`src/rtl/regbus_arbiter.sv`:
```
// regbus_arbiter: round-robin two-requester arbiter for the peripheral register bus; define REGARB_WPROT_EN to block B writes to 0x8-0xF
module regbus_arbiter #(
  parameter int AW = 4,
  parameter int DW = 8,
  parameter int MAX_LOCK = 4
) (
  input  logic          clk,
  input  logic          rst_n,
  input  logic          a_req,
  input  logic          a_we,
  input  logic          a_lock,
  input  logic [AW-1:0] a_addr,
  input  logic [DW-1:0] a_wdata,
  output logic          a_ack,
  output logic [DW-1:0] a_rdata,
  input  logic          b_req,
  input  logic          b_we,
  input  logic          b_lock,
  input  logic [AW-1:0] b_addr,
  input  logic [DW-1:0] b_wdata,
  output logic          b_ack,
  output logic [DW-1:0] b_rdata,
  output logic          b_err,
  output logic [AW-1:0] m_addr,
  output logic          m_wen,
  output logic [DW-1:0] m_wdata,
  input  logic [DW-1:0] m_rdata,
  output logic          busy,
  output logic          grant_b
);
  localparam logic [1:0] IDLE = 2'd0, ACCESS = 2'd1, RESP = 2'd2;
  localparam logic [3:0] MAX_L = 4'(MAX_LOCK);
  logic [1:0] state;
  logic ptr;
  logic [3:0] lock_cnt;
  logic we_l, lock_l;
  logic [AW-1:0] addr_l;
  logic [DW-1:0] wdata_l;
  logic sel, access, prot;
  assign sel = (a_req & b_req) ? ptr : b_req;
  assign access = state == ACCESS;
`ifdef REGARB_WPROT_EN
  assign prot = grant_b & we_l & addr_l[3];
  assign b_err = b_ack & prot;
`else
  assign prot = 1'b0;
  assign b_err = 1'b0;
`endif
  assign m_addr = access ? addr_l : '0;
  assign m_wdata = access ? wdata_l : '0;
  assign m_wen = access & we_l & rst_n & ~prot;
  assign busy = state != IDLE;
  assign a_ack = (state == RESP) & ~grant_b;
  assign b_ack = (state == RESP) & grant_b;
  // grant in IDLE, capture read data in ACCESS, rotate or hold priority in RESP
  always_ff @(posedge clk)
    if (!rst_n) begin
      state <= IDLE;
      ptr <= 1'b0;
      lock_cnt <= '0;
      grant_b <= 1'b0;
      a_rdata <= '0;
      b_rdata <= '0;
      we_l <= 1'b0;
      lock_l <= 1'b0;
      addr_l <= '0;
      wdata_l <= '0;
    end else
      case (state)
        IDLE:
          if (a_req | b_req) begin
            state <= ACCESS;
            grant_b <= sel;
            we_l <= sel ? b_we : a_we;
            lock_l <= sel ? b_lock : a_lock;
            addr_l <= sel ? b_addr : a_addr;
            wdata_l <= sel ? b_wdata : a_wdata;
            if (sel != grant_b) lock_cnt <= '0;
          end
        ACCESS: begin
          state <= RESP;
          if (grant_b) b_rdata <= m_rdata;
          else a_rdata <= m_rdata;
        end
        RESP: begin
          state <= IDLE;
          if (lock_l && lock_cnt < MAX_L) begin
            ptr <= grant_b;
            lock_cnt <= lock_cnt + 4'd1;
          end else begin
            ptr <= ~grant_b;
            if (!lock_l) lock_cnt <= '0;
          end
        end
        default: state <= IDLE;
      endcase
endmodule

```
`config.mk`:
```
export PLATFORM = ihp-sg13g2
export DESIGN_NAME = regbus_arbiter
export DESIGN_NICKNAME = d
export VERILOG_FILES = /design/src/rtl/regbus_arbiter.sv
export SDC_FILE = /design/constraint.sdc
export NUM_CORES = 1
export LEC_CHECK = 0
export BUFFER_PORTS_ARGS = -buffer_cell sg13g2_buf_4
export CAP_MARGIN = 20
export CORE_UTILIZATION = 45
export DETAILED_ROUTE_END_ITERATION = 16
export PLACE_DENSITY = 0.79
export SLEW_MARGIN = 25
export SYNTH_ARGS = -nofsm -noshare
export SYNTH_HDL_FRONTEND = slang
export SYNTH_SLANG_ARGS = --single-unit
```
`constraint.sdc`:
```
create_clock -name clk -period 1 [get_ports clk]
set_input_delay 0.2 -clock clk [delete_from_list [all_inputs] [get_ports clk]]
set_output_delay 0.2 -clock clk [all_outputs]
set_load 0.1 [all_outputs]
```
==> impl_metrics.json <==
{
  "cts.reportedPaths.clkPinSlew_ps": 40,
  "worstPathMaxFanout": 6,
  "viasPerCell": 4.989,
  "synthFlopType": "dfrbpq_1",
  "num_antenna_cells": 0,
  "first_iter_violations": 96,
  "r2r_end": "lock_cnt[1]",
  "min_period_ps": 1129,
  "clk_latency_ps": 230,
  "p_sw_frac": 0.2247,
  "ios": 74,
  "power_leakage_nw": 186.7,
  "grt_use_total": 0.07419,
  "layout-drive-gt1-share": 0.3579,
  "avgRoutedWirePerCell_um": 21.69,
  "first_global_vias": 1959,
  "grt_pass1_wl_mm": 12.56,
  "syn_area_um2": 3569,
  "slew_headroom": 0.9079,
  "root_buffer": "buf_4",
  "hold_buffers": 0,
  "internal-power_w": 0.002803,
  "nWellTaps": 0,
  "antenna_found_initial": 0,
  "hold_class": "input port to register",
  "synth_cells": 227,
  "ir_worst_vdd_uv": 5143,
  "drv_cap": 0,
  "crit_end": "m_wdata[7]",
  "synth_top_area_frac": 0.5079,
  "yosysWarningCount": 1,
  "ys_seq_elements": 37,
  "finalMaxSlewViolations": 0,
  "core.rowCount": 23,
  "synth-seq-area-share": 0.5079,
  "p_clk_frac": 0.188,
  "avgSynthCellArea_um2": 15.72,
  "cts_sinks": 37,
  "p_sw_w": 0.0008126,
  "chipHeight_um": 124.1,
  "synth_compound_area_frac": 0.1367,
  "synth_comb_area_leader": "simple AND/OR/NAND/NOR gates",
  "rrSetupSlack_ps": -10,
  "p_per_area_nw_per_um2": 651.7,
  "grt_max_degree": 9,
  "ys_types": 28,
  "cp-end-kind": "output port",
  "violations": "setup timing",
  "ff2ff_path_depth": 7,
  "share_seq_of_total_power": 0.597,
  "die_area_um2": 15390,
  "fp.coreArea_um2": 7679,
  "criticalPathCategory": "register to output port",
  "nNetsFinal": 405,
  "rsz0062_at_grt": "true",
  "worst_pin_slew_ps": 231.0,
  "r2r_start": "state[0]",
  "total_power_w": 0.003616,
  "cts_made_buffers": 9,
  "fill_cells": 341,
  "dp_hpwl_mm": 6.017,
  "setup_slack_ps": -128.9,
  "status": "finished with violations",
  "yosys.area_share.simple": 0.1886,
  "drc": 0,
  "postRouteAntennaNets": 0,
  "final_core_util": 0.7226,
  "die_width_um": 124.1,
  "synth_top_cell_by_area": "dfrbpq_1",
  "post_synth_xor_area_fraction": 0.004067,
  "drt_pass1_iterations": 4,
  "setup_viol": 18,
  "initial_utilization": 0.4648,
  "synthTopCellsByArea": "dfrbpq_1 (51%), a21oi_1 (8.9%), mux2_1 (6.6%), and2_1 (5.1%), inv_1 (4.9%)",
  "dp_slack_ps": -11.31,
  "area_growth_pct": 55.47,
  "hold_viol_final": 0,
  "drt-total-wl_mm": 7.937,
  "overflow": 0,
  "required_ps": 800,
  "drv_fanout": 0,
  "num_vias": 1826,
  "post-route-period-util": 1.129,
  "routabilityCongestion": 0.5323,
  "cp-start-kind": "register",
  "startpoint": "state[0]",
  "finClkSkew_ps": 4.733,
  "cts_tree": "built",
  "arrival_ps": 930,
  "p_comb_frac": 0.216,
  "port_buffers": 72,
  "muxShareOfSynthArea": 0.06609,
  "h-tree-depth": 3,
  "clock.fmax_ghz": 0.8858,
  "clockBufferDepth": 2
}
repair_timing:
action	4_1_cts	5_1_grt
setup buffers	9	3
gates cloned	0	0
hold endpoints to repair	0	0
setup endpoints to repair	26	41
pin swaps	3	7
resized for setup	28	22
flip-flops by register name (all words and copies together) (netlist names), 2 cells and up:
register / flops
a_rdata: 8
addr_l: 4
b_rdata: 8
lock_cnt: 3
state: 2
wdata_l: 8
logic make-up after synthesis:
| family | count (synthesis) |
|---|---|
| mux | 13 |
| other cells | 2 |
| xor+xnor | 1 |
| buf+inv | 46 |
| compound gates | 53 |
| simple gates | 75 |
| flops | 37 |
power by group through the flow:
| stage | registers, W | logic, W | clock network (W) |
|---|---|---|---|
| 4_1_cts | 0.00216 | 0.000734 | 0.000689 |
| 6_report | 0.00216 | 0.000780 | 0.000679 |
| 3_5_place_dp | 0.00218 | 0.000666 | 0 |
| 2_1_floorplan | 0.00226 | 0.000371 | 0 |
| 5_1_grt | 0.00216 | 0.000830 | 0.000765 |
| 3_3_place_gp | 0.00218 | 0.000657 | 0 |
cell usage in the layout, fill, tap and decap left out, types with 2 or more instances in the layout:
cell type / count
buf_16: 5
and4_1: 2
buf_2: 12
nand2_2: 8
o21ai_1: 16
a21oi_1: 31
inv_1: 35
and2_1: 7
nand3_1: 10
nor2_1: 3
buf_4: 65
and2_2: 13
nand2_1: 11
dfrbpq_1: 34
a21oi_2: 4
buf_1: 17
tiehi: 37
nand2b_1: 8
nor4_2: 2
or2_1: 2
mux2_1: 13
nor2b_2: 2
buf_8: 15
nor2b_1: 2
nor3_1: 2
dfrbpq_2: 3
per-layer routing:
layer / track usage / share of wire / routed length, um / up-vias
Metal3: 0.1169 / 0.45 / 3609 / 35
Metal2: 0.1860 / 0.52 / 4098 / 788
Metal5: 0 / 0 / 0 / -
Metal4: 0.003060 / 0.029 / 229 / 0
Metal1: - / - / - / 1003
critical path, cell delays in order (launching register included):
cell      delay [ps]
dfrbpq_2         190
nor2b_2          170
buf_2            120
and2_1           110
buf_8            110
layout make-up:
class | count | area (um2) | share of cell area
inverters | 32 | 174.2 | 0.03139
clock buffers | 9 | 130.6 | 0.02354
flip-flops and latches | 37 | 1818 | 0.3277
repair buffers | 105 | 1626 | 0.2930
multi-input cells | 142 | 1508 | 0.2717
clock inverters | 3 | 16.33 | 0.002943
tie cells | 38 | 275.8 | 0.04971
synthesized netlist by cell type (4+ instances only):
cell	count
dfrbpq_1	37
nand3_1	10
buf_1	6
a21oi_1	35
nand2b_1	8
inv_1	32
o21ai_1	16
mux2_1	13
nand2_1	18
nor2_1	4
buf_2	4
and2_1	20
through the flow:
step           area (um2)  TNS, ps  hold WS, ps  instances
2_1_floorplan        3852   -148.8        293.8        263
3_3_place_gp         4922        0        293.5        342
3_5_place_dp         4922   -30.95        295.6        342
4_1_cts              5387    -1702        139.6        363
5_1_grt              5548    -3818        119.1        366
6_report             5548    -1766        144.2        366
worst min path at each step:
stage / startpoint / to / slack [ps] / cells past startpoint
after global routing: m_rdata[3] / a_rdata[3] / 120 / 3
after CTS: m_rdata[7] / a_rdata[7] / 140 / 3
final: m_rdata[3] / a_rdata[3] / 140 / 3
after detailed placement: b_rdata[7] / b_rdata[7] / 300 / 2
after floorplan: lock_cnt[0] / lock_cnt[0] / 290 / 2
after global placement: b_rdata[4] / b_rdata[4] / 290 / 2
Note: power is estimated with default switching activity, not from simulation.
